===== config.mk =====
export PLATFORM = ihp-sg13g2
export DESIGN_NAME = fir4_stream
export DESIGN_NICKNAME = d
export VERILOG_FILES = /design/src/rtl/fir4_stream.sv
export SDC_FILE = /design/constraint.sdc
export NUM_CORES = 1
export LEC_CHECK = 0
export BUFFER_PORTS_ARGS = -buffer_cell sg13g2_buf_2
export CAP_MARGIN = 20
export CORE_UTILIZATION = 25
export CTS_CLUSTER_DIAMETER = 60
export DETAILED_ROUTE_END_ITERATION = 6
export PLACE_DENSITY_LB_ADDON = 0.2
export SETUP_SLACK_MARGIN = 0.02
export SLEW_MARGIN = 20
export SYNTH_ARGS = -nofsm -noshare
export SYNTH_HDL_FRONTEND = slang
export SYNTH_SLANG_ARGS = --single-unit

===== constraint.sdc =====
create_clock -name clk -period 4.42 [get_ports clk]
set_input_delay 0.442 -clock clk [delete_from_list [all_inputs] [get_ports clk]]
set_output_delay 0.442 -clock clk [all_outputs]
set_load 0.02 [all_outputs]

===== src/rtl/fir4_stream.sv =====
// Streaming 4-tap FIR with AFLV stream flags and a one-clock accept-to-output latency.
// Build option: define FIR4_SAT_EN to saturate y_out instead of wrapping the sum.
module fir4_stream #(
    parameter int W = 16
) (
    input  logic         clk,
    input  logic         rst,
    input  logic [W-1:0] B0,
    input  logic [W-1:0] B1,
    input  logic [W-1:0] B2,
    input  logic [W-1:0] B3,
    input  logic [W-1:0] x_in,
    input  logic [3:0]   x_in_mflags,
    output logic [1:0]   x_in_sflags,
    output logic [W-1:0] y_out,
    output logic [3:0]   y_out_mflags,
    input  logic [1:0]   y_out_sflags
);
    localparam int SW = 2*W + 2;

    logic         stop, busy, accept, first, abort;
    logic [W-1:0] x1_q, x2_q, x3_q;
    logic [W-1:0] x1_d, x2_d, x3_d;
    logic [W-1:0] y_q, y_d;
    logic [3:0]   fl_q, fl_d;
    logic [W-1:0] y_new;

    logic [W-1:0]          coef [4];
    logic [W-1:0]          tap  [4];
    logic signed [2*W-1:0] prod [4];
    logic [SW-1:0]         acc  [5];

    assign stop        = y_out_sflags[1];
    assign busy        = y_out_sflags[0];
    assign accept      = x_in_mflags[0] & ~busy & ~stop;
    assign first       = x_in_mflags[2];
    assign abort       = x_in_mflags[3];
    assign x_in_sflags = y_out_sflags;

    assign coef[0] = B0;
    assign coef[1] = B1;
    assign coef[2] = B2;
    assign coef[3] = B3;

    // A first beat sees an empty history, so the older taps read as zero.
    assign tap[0] = x_in;
    assign tap[1] = first ? '0 : x1_q;
    assign tap[2] = first ? '0 : x2_q;
    assign tap[3] = first ? '0 : x3_q;

    assign acc[0] = '0;
    generate
        for (genvar gi = 0; gi < 4; gi++) begin : g_tap
            assign prod[gi]  = $signed(coef[gi]) * $signed(tap[gi]);
            assign acc[gi+1] = acc[gi] + {{2{prod[gi][2*W-1]}}, prod[gi]};
        end
    endgenerate

`ifdef FIR4_SAT_EN
    logic ovf;
    // The sum fits in W bits only when its top SW-W+1 bits are all equal.
    assign ovf   = ~((&acc[4][SW-1:W-1]) | ~(|acc[4][SW-1:W-1]));
    assign y_new = ~ovf       ? acc[4][W-1:0] :
                   acc[4][SW-1] ? {1'b1, {(W-1){1'b0}}} :
                                  {1'b0, {(W-1){1'b1}}};
`else
    logic unused_hi;
    assign unused_hi = ^acc[4][SW-1:W];
    assign y_new     = acc[4][W-1:0];
`endif

    always_comb begin
        y_d  = y_q;
        fl_d = fl_q;
        x1_d = x1_q;
        x2_d = x2_q;
        x3_d = x3_q;
        if (stop) begin
            fl_d = {fl_q[3:1], 1'b0};
            x1_d = '0;
            x2_d = '0;
            x3_d = '0;
        end else if (!busy) begin
            if (accept) begin
                y_d  = y_new;
                fl_d = x_in_mflags;
                if (abort) begin
                    x1_d = '0;
                    x2_d = '0;
                    x3_d = '0;
                end else begin
                    x1_d = x_in;
                    x2_d = first ? '0 : x1_q;
                    x3_d = first ? '0 : x2_q;
                end
            end else begin
                fl_d = {fl_q[3:1], 1'b0};
            end
        end
    end

    always_ff @(posedge clk or posedge rst) begin
        if (rst) begin
            y_q  <= '0;
            fl_q <= '0;
            x1_q <= '0;
            x2_q <= '0;
            x3_q <= '0;
        end else begin
            y_q  <= y_d;
            fl_q <= fl_d;
            x1_q <= x1_d;
            x2_q <= x2_d;
            x3_q <= x3_d;
        end
    end

    assign y_out        = y_q;
    assign y_out_mflags = fl_q;
endmodule


===== ihp-sg13g2_excerpts/config.mk =====
# From ihp-sg13g2/config.mk (excerpt)
# A value set with ?= is a default, which the design's own settings replace.
export DONT_USE_CELLS += \
sg13g2_lgcp_1 \
sg13g2_sighold \
sg13g2_slgcp_1 \
sg13g2_dfrbp_2
export IO_PLACER_V ?= Metal2
export IO_PLACER_H ?= Metal3
export CORE_MARGIN ?= 17.5
export PLACE_DENSITY ?= 0.65
export MIN_ROUTING_LAYER    ?= Metal2
export MAX_ROUTING_LAYER    ?= Metal5

===== ihp-sg13g2_excerpts/tech.lef =====
# From ihp-sg13g2/lef/sg13g2_tech.lef (excerpt)
LAYER Metal2
  TYPE ROUTING ;
  DIRECTION VERTICAL ;
  PITCH 0.48 ;
  WIDTH 0.20 ;
END Metal2
LAYER Metal3
  TYPE ROUTING ;
  DIRECTION HORIZONTAL ;
  PITCH 0.42 ;
  WIDTH 0.20 ;
END Metal3
LAYER Metal4
  TYPE ROUTING ;
  DIRECTION VERTICAL ;
  PITCH 0.48 ;
  WIDTH 0.20 ;
END Metal4
LAYER Metal5
  TYPE ROUTING ;
  DIRECTION HORIZONTAL ;
  PITCH 0.42 ;
  WIDTH 0.20 ;
END Metal5
# From ihp-sg13g2/lef/sg13g2_stdcell.lef (excerpt)
SITE CoreSite
  CLASS CORE ;
  SIZE 0.48 BY 3.78 ;
END CoreSite

===== ihp-sg13g2_excerpts/setRC.tcl =====
# From ihp-sg13g2/setRC.tcl (excerpt)
# Resistance in kohm and capacitance in pF, per um of wire. Final timing uses extracted values instead.
set_layer_rc -layer Metal2 -resistance 2.53519E-03 -capacitance 1.69121E-04
set_layer_rc -layer Metal3 -resistance 1.54329E-03 -capacitance 1.82832E-04
set_layer_rc -layer Metal4 -resistance 6.31424E-04 -capacitance 1.66454E-04
set_layer_rc -layer Metal5 -resistance 6.84051E-04 -capacitance 8.57431E-05
set_wire_rc -signal -resistance 2.07259E-03 -capacitance 1.73072E-04
set_wire_rc -clock -resistance 2.48603E-03 -capacitance 1.44812E-04

===== ihp-sg13g2_excerpts/cells.lib =====
/* Parts of the Liberty data used for synthesis and timing (excerpt, values as in the source).
   Cells: for some kinds of gate, the type with the most instances after synthesis (run 1). It also
   covers part of the worst setup path after synthesis (run 1). Delay tables are given for some arcs
   of that path, cut to the rows and columns near its slews and loads. Where several tables fit an
   arc's edges, the slowest sets its delay; tables that set no delay on this path are left out.
   Other cells, attributes and tables are omitted. */
/* ihp-sg13g2/lib/sg13g2_stdcell_typ_1p20V_25C.lib */
library (sg13g2_stdcell_typ_1p20V_25C) {
  delay_model : table_lookup;
  capacitive_load_unit (1,pf);
  leakage_power_unit : "1pW";
  time_unit : "1ns";
  voltage_unit : "1V";
  nom_temperature : 25;
  nom_voltage : 1.2;
  operating_conditions (sg13g2_stdcell_typ_1p20V_25C) {
    process : 1;
    temperature : 25;
    voltage : 1.2;
  }
  lu_table_template (TIMING_DELAY_7x7ds1) {
    variable_1 : input_net_transition;
    variable_2 : total_output_net_capacitance;
  }
  cell (sg13g2_buf_1) {
    area : 7.2576;
    cell_leakage_power : 110.317;
    pin (X) {
      direction : "output";
      function : "A";
      max_capacitance : 0.3;
    }
    pin (A) {
      direction : "input";
      capacitance : 0.00226339;
    }
  }
  cell (sg13g2_buf_2) {
    area : 9.072;
    pin (X) {
      direction : "output";
      function : "A";
      max_capacitance : 0.6;
      timing () {
        related_pin : "A";
        timing_sense : positive_unate;
        timing_type : combinational;
        cell_rise (TIMING_DELAY_7x7ds1) {
          index_1 ("0.0186, 0.0966");
          index_2 ("0.001, 0.0468");
          values ( \
            "0.0560683, 0.126202", \
            "0.0935084, 0.164723" \
          );
        }
      }
    }
    pin (A) {
      direction : "input";
      capacitance : 0.00261926;
    }
  }
  cell (sg13g2_mux2_1) {
    area : 18.144;
    pin (X) {
      direction : "output";
      function : "(!S*A0)+(S*A1)";
      max_capacitance : 0.3;
      timing () {
        related_pin : "S";
        timing_sense : negative_unate;
        timing_type : combinational;
        when : "(A0 * !A1)";
        cell_fall (TIMING_DELAY_7x7ds1) {
          index_1 ("0.0966, 0.174, 0.3294");
          index_2 ("0.001, 0.0234");
          values ( \
            "0.171992, 0.237997", \
            "0.193266, 0.259153", \
            "0.223782, 0.289763" \
          );
        }
      }
    }
    pin (A0) {
      direction : "input";
      capacitance : 0.00278055;
    }
    pin (A1) {
      direction : "input";
      capacitance : 0.00288461;
    }
    pin (S) {
      direction : "input";
      capacitance : 0.00505031;
    }
  }
  cell (sg13g2_nand2_1) {
    area : 7.2576;
    cell_leakage_power : 81.2456;
    pin (Y) {
      direction : "output";
      function : "!(A*B)";
      max_capacitance : 0.3;
      timing () {
        related_pin : "B";
        timing_sense : negative_unate;
        timing_type : combinational;
        cell_fall (TIMING_DELAY_7x7ds1) {
          index_1 ("0.0186, 0.0966");
          index_2 ("0.001, 0.0234");
          values ( \
            "0.0350609, 0.128175", \
            "0.0596944, 0.16506" \
          );
        }
      }
    }
    pin (A) {
      direction : "input";
      capacitance : 0.00288593;
    }
    pin (B) {
      direction : "input";
      capacitance : 0.00297812;
    }
  }
  cell (sg13g2_nor2_1) {
    area : 7.2576;
    cell_leakage_power : 82.9235;
    pin (Y) {
      direction : "output";
      function : "!(A+B)";
      max_capacitance : 0.3;
    }
    pin (A) {
      direction : "input";
      capacitance : 0.00304068;
    }
    pin (B) {
      direction : "input";
      capacitance : 0.00291906;
    }
  }
  cell (sg13g2_o21ai_1) {
    area : 9.072;
    cell_leakage_power : 126.64;
    pin (Y) {
      direction : "output";
      function : "!((A1+A2)*B1)";
      max_capacitance : 0.3;
    }
    pin (A1) {
      direction : "input";
      capacitance : 0.00337155;
    }
    pin (A2) {
      direction : "input";
      capacitance : 0.0033406;
    }
    pin (B1) {
      direction : "input";
      capacitance : 0.00320963;
    }
  }
  cell (sg13g2_or4_1) {
    area : 14.5152;
    pin (X) {
      direction : "output";
      function : "(A+B+C+D)";
      max_capacitance : 0.3;
      timing () {
        related_pin : "B";
        timing_sense : positive_unate;
        timing_type : combinational;
        cell_fall (TIMING_DELAY_7x7ds1) {
          index_1 ("0.0186, 0.0966");
          index_2 ("0.001, 0.0234");
          values ( \
            "0.181325, 0.268258", \
            "0.207851, 0.294941" \
          );
        }
      }
    }
    pin (A) {
      direction : "input";
      capacitance : 0.00258785;
    }
    pin (B) {
      direction : "input";
      capacitance : 0.00249715;
    }
    pin (C) {
      direction : "input";
      capacitance : 0.00246439;
    }
    pin (D) {
      direction : "input";
      capacitance : 0.00238229;
    }
  }
  cell (sg13g2_xnor2_1) {
    area : 14.5152;
    cell_leakage_power : 194.767;
    pin (Y) {
      direction : "output";
      function : "!(A^B)";
      max_capacitance : 0.3;
      timing () {
        related_pin : "B";
        timing_sense : positive_unate;
        timing_type : combinational;
        when : "A";
        cell_fall (TIMING_DELAY_7x7ds1) {
          index_1 ("0.0186, 0.0966");
          index_2 ("0.001, 0.0234");
          values ( \
            "0.0719399, 0.16319", \
            "0.103958, 0.197621" \
          );
        }
      }
    }
    pin (A) {
      direction : "input";
      capacitance : 0.00562179;
    }
    pin (B) {
      direction : "input";
      capacitance : 0.00508831;
    }
  }
}

The excerpt's cells in the synthesized netlist (run 1)
{ "synth_cell_usage": {"columns": ["lib_cell", "n", "area_um2"], "rows": [
  ["nand2_1", 823, 5973.0],
  ["xnor2_1", 722, 10480.0],
  ["o21ai_1", 366, 3320.4],
  ["nor2_1", 342, 2482.1],
  ["buf_1", 321, 2329.7],
  ["buf_2", 120, 1088.6],
  ["mux2_1", 50, 907.2],
  ["or4_1", 14, 203.2],
  ["types not in the excerpt (30)", 1980, 24630.1],
  ["all cells", 4738, 51414.3]
]} }

Slew, load and delay along the worst setup path after synthesis (run 1)
OpenSTA, ideal clock, no wires.
{ "synth_path_start": {"path_type": "input port to flip-flop", "port_arrival_ns": 0.4420} }
{ "synth_path_arcs": {"columns": ["lib_cell", "pins", "edge_in_out", "in_slew_ns", "fanout", "output_load_pF", "cell_delay_ns"], "rows": [
  ["buf_4", "A -> X", "rise -> rise", 0.0000, 8, 0.0234, 0.0792],
  ["nand2_1", "B -> Y", "rise -> fall", 0.0398, 1, 0.0056, 0.0615],
  ["xnor2_1", "A -> Y", "fall -> fall", 0.0467, 1, 0.0051, 0.1016],
  ["xnor2_1", "B -> Y", "fall -> rise", 0.0524, 5, 0.0173, 0.1588],
  ["xnor2_1", "A -> Y", "rise -> rise", 0.1742, 1, 0.0027, 0.1304],
  ["buf_2", "A -> X", "rise -> rise", 0.0685, 5, 0.0262, 0.1190],
  ["xor2_1", "A -> X", "rise -> rise", 0.0652, 5, 0.0180, 0.1953],
  ["mux2_1", "S -> X", "rise -> fall", 0.1764, 3, 0.0107, 0.2223],
  ["xor2_1", "B -> X", "fall -> fall", 0.0574, 1, 0.0051, 0.1077],
  ["xnor2_1", "B -> Y", "fall -> fall", 0.0577, 4, 0.0115, 0.1312],
  ["or3_1", "A -> X", "fall -> fall", 0.0885, 1, 0.0022, 0.1613],
  ["buf_1", "A -> X", "fall -> fall", 0.0321, 3, 0.0084, 0.0767],
  ["[7 not listed]", null, null, null, null, null, null],
  ["buf_1", "A -> X", "rise -> rise", 0.0308, 3, 0.0113, 0.0852],
  ["xor2_1", "B -> X", "rise -> rise", 0.0560, 1, 0.0051, 0.1136],
  ["xnor2_1", "B -> Y", "rise -> rise", 0.0726, 5, 0.0176, 0.1695],
  ["nor3_1", "B -> Y", "rise -> fall", 0.1769, 2, 0.0054, 0.0892],
  ["or4_1", "A -> X", "fall -> fall", 0.0587, 2, 0.0084, 0.2285],
  ["a21o_1", "A1 -> X", "fall -> fall", 0.0593, 1, 0.0036, 0.1149],
  ["buf_4", "A -> X", "fall -> fall", 0.0296, 3, 0.0114, 0.0749],
  ["a21o_1", "A1 -> X", "fall -> fall", 0.0243, 2, 0.0066, 0.1100],
  ["o21ai_1", "A1 -> Y", "fall -> rise", 0.0381, 2, 0.0060, 0.1094],
  ["nor2_1", "A -> Y", "rise -> fall", 0.1005, 2, 0.0053, 0.0662],
  ["or4_1", "B -> X", "fall -> fall", 0.0428, 1, 0.0025, 0.1953],
  ["and3_1", "C -> X", "fall -> fall", 0.0405, 1, 0.0014, 0.0810]
]} }
{ "synth_capture": {"arrival_ns": 4.1369, "required_ns": 4.3028, "setup_slack_ns": 0.1660} }

==> out/qor.tcl, run 1 <==
set qor(seq_area_frac_synth_pct) 6.48
set qor(detailedRoute.firstPassIterationCount) 5
set qor(synth_common_cells) {823 x nand2_1, 722 x xnor2_1, 366 x o21ai_1}
set qor(synth_fp_nets) 4826
set qor(die_height_microns) 489
set qor(power_density_nw_per_um2) 123
set qor(hold-worst-slack_ns) 0.284
set qor(crit_arrival_ns) 4.48
set qor(insertion_delay_ns) 0.23
set qor(grt_pass1_vias) 33800
set qor(htreeDepth) 4
set qor(crit-reg2reg-capture) {y_out[15]$_DFFE_PP0P_}
set qor(tns_ns) 0
set qor(largest_fanout_of_any_net_on_the_critical_path) 8
set qor(worst_setup_path_startpoint) {x_in_mflags[2]}
set qor(synthesis.instances) 4738
set qor(grt_remaining_overflow) 0
set qor(postCtsHoldBufs) 0
set qor(gp_congestion) 0.477
set qor(fanout_violations) 1
set qor(maximum_number_of_pins_on_one_net_before_global_route_repair) 17
set qor(synth_warnings) 1
set qor(dominant_synthesized_flop_cell) {dfrbpq_1}
set qor(syn_avg_cell_area_sq_um) 10.9
set qor(groute.usage.overall_pct) 8.56
set qor(max-cap-violations) 0
set qor(timing_worst_slew_pin_value_ns) 0.615
set qor(clkTransAtPathRegs_ns) 0.03
set qor(port-buffer-count) 109
set qor(remaining_drc_errors) 0
set qor(postSynthRegisterBits) 68
set qor(worst_path_largest_cell_delay_ns) 0.36
set qor(synth_top_area_share_pct) 20.4
set qor(design.core.area_sq_um) 204000
set qor(wire_per_inst_microns) 27.1
set qor(floorplan.initialDensity_pct) 25.2
set qor(cts-root-buf) {buf_16}
set qor(design.portCount) 110
set qor(min_period_over_period_pct) 98.6
set qor(hold_viol) 0
set qor(layout_min_cycle_time_ns) 4.36
set qor(yosys.cell_count.top_type) {nand2_1}
set qor(die-area_sq_um) 239000
set qor(cts_tree) {done}
set qor(final_antenna_net_count) 0
set qor(drtIter0Drc) 1779
set qor(fp.dieW_microns) 489
set qor(ff2ff_path_depth) 35
set qor(post_synth_top_area_cell) {xnor2_1}
set qor(rsz0062_at_grt) {yes}
set qor(synth_cell_types) 38
set qor(crit_slowest_cell) {xnor2_1}
set qor(core.rowCount) 119
set qor(max_buffers_root_to_sink) 2
set qor(critPathKind) {input port to flip-flop}
set qor(post_route_cells_drive_above_1_share_pct) 9.78
set qor(slew-limit-headroom_pct) 75.5
set qor(yosys-top-cells-area) {xnor2_1 20%, nand2_1 12%, xor2_1 7.5%, dfrbpq_1 6.5%, o21ai_1 6.5%}
set qor(nNetsFinal) 6051
set qor(cellLeakagePower_nw) 9030
set qor(grt_first_pass_wirelength_microns) 237000
set qor(combPwrFrac_pct) 76.3
set qor(postRouteWirelength_microns) 162000
set qor(slew_violations) 0
set qor(flow.area_growth_from_synthesis_pct) 21.2
set qor(status) {finished, violations left}
set qor(timing.critical_path.mode_cell) {xnor2_1}
set qor(cts_buffers) 17
set qor(worst-r2r-setup-slack_ns) 0.14
set qor(setup_viol_count_final) 0
set qor(violated_checks) {max-fanout violations}
set qor(start_kind) {input port}
set qor(routed_via_density) 5.72
set qor(power.internal_mw) 4.21
set qor(netSwitchingPower_mw) 3.45
set qor(power_frac_clock_pct) 11.3
set qor(tritoncts_num_sinks) 68
set qor(num_vias) 34200
set qor(register_share_of_total_power_pct) 12.5
set qor(syn-cell-area_sq_um) 51400
set qor(reg2reg_from) {x3_q[2]$_DFFE_PP0P_}
set qor(worst_setup_path_endpoint) {y_out[15]$_DFFE_PP0P_}
set qor(vdd_ir_drop_max_mv) 15.6
set qor(dp_hpwl_microns) 141000
set qor(timing.critical_path.to_type) {flip-flop}
set qor(number_of_antenna_violations_at_the_first_check_in_global_routing) 0
set qor(power_switching_share_pct) 45.0
set qor(fin_skew_ns) 0.0145
set qor(n_tap_cell) 0
set qor(fmax_ghz) 0.229
set qor(min_path_type) {flip-flop to flip-flop}
set qor(diodes) 0
set qor(worst_ep_required_ns) 4.54
==> worst min path at each step <==
stage                         startpoint                   end  slack (ns)  cells after the start
CTS                 y_out[1]$_DFFE_PP0P_  y_out[1]$_DFFE_PP0P_        0.29                      2
finish              y_out[2]$_DFFE_PP0P_  y_out[2]$_DFFE_PP0P_        0.28                      2
global route        y_out[1]$_DFFE_PP0P_  y_out[1]$_DFFE_PP0P_        0.30                      2
global placement    y_out[8]$_DFFE_PP0P_  y_out[8]$_DFFE_PP0P_        0.27                      2
detailed placement  y_out[3]$_DFFE_PP0P_  y_out[3]$_DFFE_PP0P_        0.28                      2
floorplan           x3_q[14]$_DFFE_PP0P_  x3_q[14]$_DFFE_PP0P_        0.30                      2
==> power groups by stage <==
stage / combinational [mW] / clock (mW) / sequential, mW
6_report: 5.85 / 0.865 / 0.955
5_1_grt: 6.53 / 0.901 / 0.961
4_1_cts: 5.55 / 0.872 / 0.956
3_5_place_dp: 5.48 / 0 / 0.962
3_3_place_gp: 5.46 / 0 / 0.962
2_1_floorplan: 3.55 / 0 / 0.987
==> flip-flops by register name (all words and copies together) (netlist names) <==
signal	cells
x3_q	16
y_out_mflags	4
x2_q	16
x1_q	16
y_out	16
==> per-stage QoR <==
stage          util (%)  power (mW)  std cells  instance area, sq um  setup WS (ns)
2_1_floorplan         -        4.54       4738                 51400          0.166
3_3_place_gp       29.4        6.42       5850                 60000         -0.601
3_5_place_dp       29.4        6.44       5850                 60000         -0.597
4_1_cts            30.0        7.37       5896                 61100        -0.0349
5_1_grt            30.6        8.39       5973                 62300         -0.233
6_report           30.6        7.67       5973                 62300         0.0613
==> per-layer routing <==
| metal | up-vias | wire length (microns) | GRT usage (%) |
|---|---|---|---|
| Metal1 | 18100 | - | - |
| Metal2 | 15500 | 82200 | 19.8 |
| Metal3 | 634 | 74600 | 14.6 |
| Metal4 | 2 | 5170 | 0.190 |
| Metal5 | - | 87 | 0.0171 |
==> cell type report <==
class	instances	area, sq um
Clock buffer	17	771
Clock inverter	12	65.3
Fill cell	14400	141000
Inverter	111	610
Multi-Input combinational cell	4005	42300
Sequential cell	68	3360
Timing Repair Buffer	1760	15200
==> critical path, delay by kind of cell <==
| kind | cells | cell delay, ns |
|---|---|---|
| xor gates and xnor gates | 16 | 2.50 |
| buffers and inverters | 8 | 0.74 |
| AOI/OAI and AO/OA | 3 | 0.31 |
| muxes | 1 | 0.17 |
| and+or+nand+nor | 3 | 0.32 |
==> layout by cell type (no fill, tap or decap), types with 55 or more instances in the layout <==
master / n
buf_1: 1285
inv_1: 122
buf_2: 346
and2_1: 149
xnor2_1: 722
buf_8: 78
and3_1: 55
nand2b_1: 68
or2_1: 86
nor2_1: 329
nor3_1: 69
nand3_1: 127
o21ai_1: 366
xor2_1: 265
nand2_1: 817
a21o_1: 101
a22oi_1: 153
nand4_1: 82
a21oi_1: 247
==> repair_timing <==
item / CTS / global route
setup endpoints to repair: 2 / 6
cloned: 0 / 0
gates resized for setup: 20 / 123
pin swaps: 22 / 133
setup buffers: 17 / 83
==> logic make-up (layout without fill, tap and decap cells) <==
group / after synthesis / count (layout) / synth area share, %
DFF: 68 / 68 / 6.48
xor gates and xnor gates: 987 / 987 / 27.9
muxes: 50 / 50 / 1.76
AOI/OAI and AO/OA: 939 / 939 / 18.5
buffers and inverters: 665 / 1900 / 11.8
and+or+nand+nor: 2029 / 2029 / 33.6
Note: power is estimated with default switching activity, not from simulation.
==> inputs of run 2 (changes only) <==
--- a/config.mk
+++ b/config.mk
@@ -7,7 +7,7 @@
 export LEC_CHECK = 0
 export BUFFER_PORTS_ARGS = -buffer_cell sg13g2_buf_2
 export CAP_MARGIN = 20
-export CORE_UTILIZATION = 25
+export CORE_UTILIZATION = 41
 export CTS_CLUSTER_DIAMETER = 60
 export DETAILED_ROUTE_END_ITERATION = 6
 export PLACE_DENSITY_LB_ADDON = 0.2
==> run 2 against run 1 <==
Effect of this change:
- power fell by 5.6%
- wire length fell by 12%
- highest routed layer unchanged
- critical path depth rose by 3
- clock power fell by 4.4%
- utilization rose by 17 points
- the flow still finishes with violations (max-fanout violations)
- largest cell class unchanged
- die area fell by 37%
==> out/qor.tcl, run 2 (synthesis gave the netlist of run 1 again) <==
set qor(max_buffers_root_to_sink) 2
set qor(design.portCount) 110
set qor(detailedRoute.firstPassIterationCount) 5
set qor(hold_end) {y_out[1]$_DFFE_PP0P_}
set qor(port-buffer-count) 109
set qor(status) {finished, violations left}
set qor(crit_arrival_ns) 4.44
set qor(cellLeakagePower_nw) 4250
set qor(reg2reg_from) {x2_q[2]$_DFFE_PP0P_}
set qor(diodes) 0
set qor(setup_viol_count_final) 0
set qor(layout_common_cells) {1,059 x buf_1, 816 x nand2_1, 722 x xnor2_1, 366 x o21ai_1, 337 x nor2_1}
set qor(crit-reg2reg-capture) {y_out[15]$_DFFE_PP0P_}
set qor(timing_worst_slew_pin_value_ns) 0.664
set qor(worst_ep_required_ns) 4.54
set qor(power_frac_clock_pct) 11.4
set qor(layout_min_cycle_time_ns) 4.32
set qor(fmax_ghz) 0.231
set qor(stdcell_count) 5680
set qor(crit_cells) 34
set qor(number_of_antenna_violations_at_the_first_check_in_global_routing) 0
set qor(num_vias) 33700
set qor(dp_hpwl_microns) 123000
set qor(critPathKind) {input port to flip-flop}
set qor(insertion_delay_ns) 0.23
set qor(clkTransAtPathRegs_ns) 0.03
set qor(post_route_cells_drive_above_1_share_pct) 9.07
set qor(dr_wl_metal4_microns) 7130
set qor(crit_slowest_cell) {or4_1}
set qor(metal2Wirelength_microns) 70800
set qor(min-delay-start) {y_out[1]$_DFFE_PP0P_}
set qor(routed_via_density) 5.93
set qor(placed_cells) 5563
set qor(maximum_number_of_pins_on_one_net_before_global_route_repair) 17
set qor(flow.area_growth_from_synthesis_pct) 15.7
set qor(cpLargestDelayFamily) {compound AO/OA/AOI/OAI gates}
set qor(fin_skew_ns) 0.0174
set qor(ff2ff_path_depth) 27
set qor(power_switching_share_pct) 44.4
set qor(min_path_type) {flip-flop to flip-flop}
set qor(hold_viol) 0
set qor(min_period_over_period_pct) 97.8
set qor(slew-limit-headroom_pct) 73.5
set qor(design.core.area_sq_um) 124000
set qor(fillCellCount) 8157
set qor(grt_pass1_vias) 32000
set qor(die-area_sq_um) 151000
set qor(violated_checks) {max-fanout violations}
set qor(slew_violations) 0
set qor(nNetsFinal) 5758
set qor(max-cap-violations) 0
set qor(maxUsedRoutingLayer) {Metal5}
set qor(timing.critical_path.mode_cell) {buf_2}
set qor(power_density_nw_per_um2) 122
set qor(die_height_microns) 389
set qor(number_of_instances_on_the_worst_hold_path) 2
set qor(groute.usage.overall_pct) 11.8
set qor(drtIter0Drc) 2197
set qor(htreeDepth) 4
set qor(netSwitchingPower_mw) 3.22
set qor(core.rowCount) 93
set qor(power.internal_mw) 4.02
set qor(cts-root-buf) {buf_16}
set qor(leading_cell_type_in_the_layout_fill_and_taps_excluded) {buf_1}
set qor(post-route-cell-area_sq_um) 59500
set qor(vdd_ir_drop_max_mv) 27.7
set qor(grt_first_pass_wirelength_microns) 213000
set qor(final_core_utilization_pct) 47.8
set qor(cts_buffers) 17
set qor(cts_tree) {done}
set qor(register_share_of_total_power_pct) 13.2
set qor(worst_path_largest_cell_delay_ns) 0.20
set qor(combPwrFrac_pct) 75.4
set qor(final_antenna_net_count) 0
set qor(timing.critical_path.to_type) {flip-flop}
set qor(floorplan.initialDensity_pct) 41.3
set qor(postRouteWirelength_microns) 142000
set qor(postCtsHoldBufs) 0
set qor(placed_cell_area_sq_um) 57300
set qor(largest_fanout_of_any_net_on_the_critical_path) 7
set qor(worst-r2r-setup-slack_ns) 0.15
set qor(rsz0062_at_grt) {yes}
set qor(fp.dieW_microns) 389
set qor(metal3_wirelength_microns) 64000
set qor(start_kind) {input port}
set qor(n_tap_cell) 0
set qor(fanout_violations) 1
set qor(gp_congestion) 0.516
set qor(tritoncts_num_sinks) 68
set qor(wire_per_inst_microns) 25.1
set qor(remaining_drc_errors) 0
set qor(buffers_inverters_on_critical_path) 11
set qor(grt_remaining_overflow) 0
[run 2: cell count changes in the layout (fill, tap and decap cells not counted), moves of 2 or more]
| cell | delta |
|---|---|
| buf_16 | -3 |
| buf_8 | -27 |
| a21oi_1 | -4 |
| buf_1 | -226 |
| nor2_2 | -8 |
| buf_4 | -15 |
| buf_2 | -22 |
| nor2_1 | +8 |
| and3_1 | -2 |
| and3_2 | +2 |
| a21oi_2 | +4 |
| nor2b_2 | -3 |
| nor2b_1 | +3 |
[run 2: worst max path at each step]
stage	start	end	slack (ns)
after floorplan	B2[3]	y_out[15]$_DFFE_PP0P_	0.17
after global placement	x_in_mflags[2]	y_out[15]$_DFFE_PP0P_	-0.57
after detailed placement	x_in_mflags[2]	y_out[15]$_DFFE_PP0P_	-0.57
after CTS	x2_q[4]$_DFFE_PP0P_	y_out[15]$_DFFE_PP0P_	0.04
after global routing	x_in_mflags[2]	y_out[15]$_DFFE_PP0P_	-0.12
final	x_in_mflags[2]	y_out[15]$_DFFE_PP0P_	0.1
[run 2: power by group through the flow]
stage / sequential (mW) / combinational, mW / clock [mW]
final: 0.955 / 5.46 / 0.827
after global routing: 0.962 / 6.00 / 0.870
after CTS: 0.956 / 5.31 / 0.838
after detailed placement: 0.962 / 5.20 / 0
after global placement: 0.964 / 5.16 / 0
after floorplan: 0.987 / 3.55 / 0
[run 2: final cells by class]
type | count | area, sq um | share of cell area, %
clock inverters | 12 | 65.3 | 0.110
repair buffers | 1467 | 12400 | 20.8
clock buffers | 17 | 771 | 1.30
flip-flops and latches | 68 | 3360 | 5.65
inverters | 111 | 610 | 1.02
multi-input cells | 4005 | 42300 | 71.1
[run 2: stage by stage]
stage	hold slack [ns]	TNS [ns]	worst slack (ns)	total power, mW
after detailed placement	0.275	-1.22	-0.569	6.17
after global placement	0.271	-0.903	-0.568	6.12
after CTS	0.282	0	0.0442	7.10
final	0.278	0	0.0952	7.24
after floorplan	0.304	0	0.166	4.54
after global routing	0.293	-0.166	-0.124	7.84
[run 2: metal layers]
layer,vias up,global-route usage [%]
Metal1,17500,-
Metal2,15300,28.0
Metal3,904,19.4
Metal4,19,0.324
Metal5,-,0.136
[run 2: tightest hold or removal path: cells and delay by family (launching register included)]
| kind | cells | cell delay [ns] |
|---|---|---|
| and+or+nand+nor | 1 | 0.03 |
| DFF | 1 | 0.17 |
| AOI/OAI and AO/OA | 1 | 0.04 |
[run 2: repair_timing]
item	in CTS	in global routing
setup buffers	8	83
setup endpoints to repair	1	5
pin swaps	17	161
gates resized for setup	9	128
==> inputs of run 3 (changes only) <==
--- a/config.mk
+++ b/config.mk
@@ -10,6 +10,7 @@
 export CORE_UTILIZATION = 41
 export CTS_CLUSTER_DIAMETER = 60
 export DETAILED_ROUTE_END_ITERATION = 6
+export GPL_TIMING_DRIVEN = 0
 export PLACE_DENSITY_LB_ADDON = 0.2
 export SETUP_SLACK_MARGIN = 0.02
 export SLEW_MARGIN = 20
==> run 3 against run 2 <==
Effect of this change:
- the flow finishes with violations (max-fanout violations, negative setup slack)
- clock skew shrank 0.0014 ns
- final cell count fell by 8.7%
- cell area down 3.7%
- sequential cell count did not move
- hold slack hardly changed
- setup slack lost 1.2 ns
- via count rose by 0.64%
- power decreased by 1.8%
- highest routed layer unchanged
==> out/qor.tcl, run 3 (synthesis gave the netlist of run 1 again) <==
set qor(status) {finished, violations left}
set qor(violated_checks) {max-fanout violations, negative setup slack}
set qor(start_kind) {input port}
set qor(worst_ep_required_ns) 4.53
set qor(n_tap_cell) 0
set qor(fp.dieW_microns) 389
set qor(fanout_violations) 1
set qor(hold_viol) 0
set qor(groute.usage.overall_pct) 14.1
set qor(core.rowCount) 93
set qor(worst_setup_path_endpoint) {y_out[15]$_DFFE_PP0P_}
set qor(remaining_drc_errors) 0
set qor(die-area_sq_um) 151000
set qor(timing.critical_path.mode_cell) {xnor2_1}
set qor(post-route-cell-area_sq_um) 57300
set qor(tritoncts_num_sinks) 68
set qor(slew-limit-headroom_pct) 74.6
set qor(detailedRoute.firstPassIterationCount) 5
set qor(slew_violations) 0
set qor(diodes) 0
set qor(fmax_ghz) 0.181
set qor(power_density_nw_per_um2) 124
set qor(cts_buffers) 17
set qor(leading_cell_type_in_the_layout_fill_and_taps_excluded) {nand2_1}
set qor(dpl_worst_slack_ns) -7.11
set qor(post_route_cells_drive_above_1_share_pct) 8.70
set qor(grt_first_pass_wirelength_microns) 241000
set qor(number_of_antenna_violations_at_the_first_check_in_global_routing) 0
set qor(min-delay-start) {y_out[13]$_DFFE_PP0P_}
set qor(worst_setup_path_startpoint) {x_in_mflags[2]}
set qor(nNetsFinal) 5262
set qor(maximum_number_of_pins_on_one_net_before_global_route_repair) 17
set qor(die_height_microns) 389
set qor(crit_arrival_ns) 5.62
set qor(cellLeakagePower_nw) 4430
set qor(grt_pass1_vias) 31300
set qor(fin_skew_ns) 0.0160
set qor(insertion_delay_ns) 0.24
set qor(critPathKind) {input port to flip-flop}
set qor(worst_path_largest_cell_delay_ns) 0.46
set qor(design.portCount) 110
set qor(timing.critical_path.to_type) {flip-flop}
set qor(dp_hpwl_microns) 145000
set qor(postRouteWirelength_microns) 171000
set qor(setup_viol_count_final) 8
set qor(layout_min_cycle_time_ns) 5.51
set qor(min_path_type) {flip-flop to flip-flop}
set qor(port-buffer-count) 47
set qor(cts_tree) {done}
set qor(min_period_over_period_pct) 125
set qor(vdd_ir_drop_max_mv) 10.2
set qor(postCtsHoldBufs) 0
set qor(clkTransAtPathRegs_ns) 0.03
set qor(placed_cell_area_sq_um) 53600
set qor(final_core_utilization_pct) 46.1
set qor(wire_per_inst_microns) 33.0
set qor(gp_congestion) 0.522
set qor(final_antenna_net_count) 0
set qor(largest_fanout_of_any_net_on_the_critical_path) 8
set qor(worst-r2r-setup-slack_ns) -0.71
set qor(design.core.area_sq_um) 124000
set qor(layout_common_cells) {823 x nand2_1, 722 x xnor2_1, 586 x buf_1, 366 x o21ai_1, 332 x nor2_1}
set qor(ff2ff_path_depth) 36
set qor(cts-root-buf) {buf_16}
set qor(crit_slowest_cell) {o21ai_1}
set qor(timing_worst_slew_pin_value_ns) 0.636
set qor(rsz0062_at_grt) {yes}
set qor(crit-reg2reg-capture) {y_out[15]$_DFFE_PP0P_}
set qor(num_vias) 33900
set qor(floorplan.initialDensity_pct) 41.3
set qor(max_buffers_root_to_sink) 2
set qor(max-cap-violations) 0
set qor(reg2reg_from) {x1_q[1]$_DFFE_PP0P_}
set qor(final_critical_path_setup_slack_ns) -1.09
set qor(grt_remaining_overflow) 0
set qor(routed_via_density) 6.54
set qor(flow.area_growth_from_synthesis_pct) 11.4
set qor(drtIter0Drc) 3017
set qor(htreeDepth) 4
[run 3: cell count changes in the layout (fill, tap and decap cells not counted), sizes merged]
cell and change:
buf -496
[run 3: worst min-delay path by stage]
| stage | end | slack, ns | depth (start not counted) |
|---|---|---|---|
| global route | y_out[1]$_DFFE_PP0P_ | 0.29 | 2 |
| global placement | y_out[12]$_DFFE_PP0P_ | 0.27 | 2 |
| detailed placement | y_out[13]$_DFFE_PP0P_ | 0.28 | 2 |
| floorplan | x3_q[14]$_DFFE_PP0P_ | 0.30 | 2 |
| finish | y_out[13]$_DFFE_PP0P_ | 0.28 | 2 |
| CTS | y_out[13]$_DFFE_PP0P_ | 0.28 | 2 |
[run 3: where the power goes]
part | switching [mW] | internal [mW] | total [mW]
Sequential | 0.0170 | 0.928 | 0.945
Clock | 0.274 | 0.563 | 0.841
Combinational | 2.91 | 2.42 | 5.33
[run 3: area by class of cell]
class | instances | area (sq um)
clock inverter | 12 | 65.3
clock buffer | 17 | 771
sequential | 68 | 3330
inverter | 111 | 610
multi-input combinational | 4005 | 42200
timing repair buffer | 418 | 4370
buffer | 553 | 5930
fill | 8106 | 67100
[run 3: timing repair]
action	4_1_cts	5_1_grt
pin swaps	56	41
setup endpoints to repair	43	9
gates resized for setup	156	45
setup buffers	97	38
[run 3: critical path: cells and delay by family]
| family | cells | cell delay [ns] |
|---|---|---|
| compound gates | 2 | 0.54 |
| simple gates | 2 | 0.23 |
| mux | 1 | 0.17 |
| buf+inv | 20 | 1.78 |
| xor+xnor | 15 | 2.40 |
[run 3: layer usage]
layer	wire length [microns]	global-route usage, %	vias to the layer above
Metal4	16900	1.83	80
Metal3	78400	23.8	1710
Metal1	-	-	16500
Metal5	1570	0.292	-
Metal2	74200	31.5	15600
[run 3: through the flow]
stage | power (mW) | hold WS [ns] | TNS, ns | std cells
floorplan | 4.54 | 0.304 | 0 | 4738
global placement | 5.56 | 0.270 | -8.01 | 4785
detailed placement | 5.69 | 0.275 | -194.19 | 5021
CTS | 7.03 | 0.284 | -4.47 | 5147
global route | 7.66 | 0.295 | -6.63 | 5184
finish | 7.11 | 0.278 | -3.95 | 5184
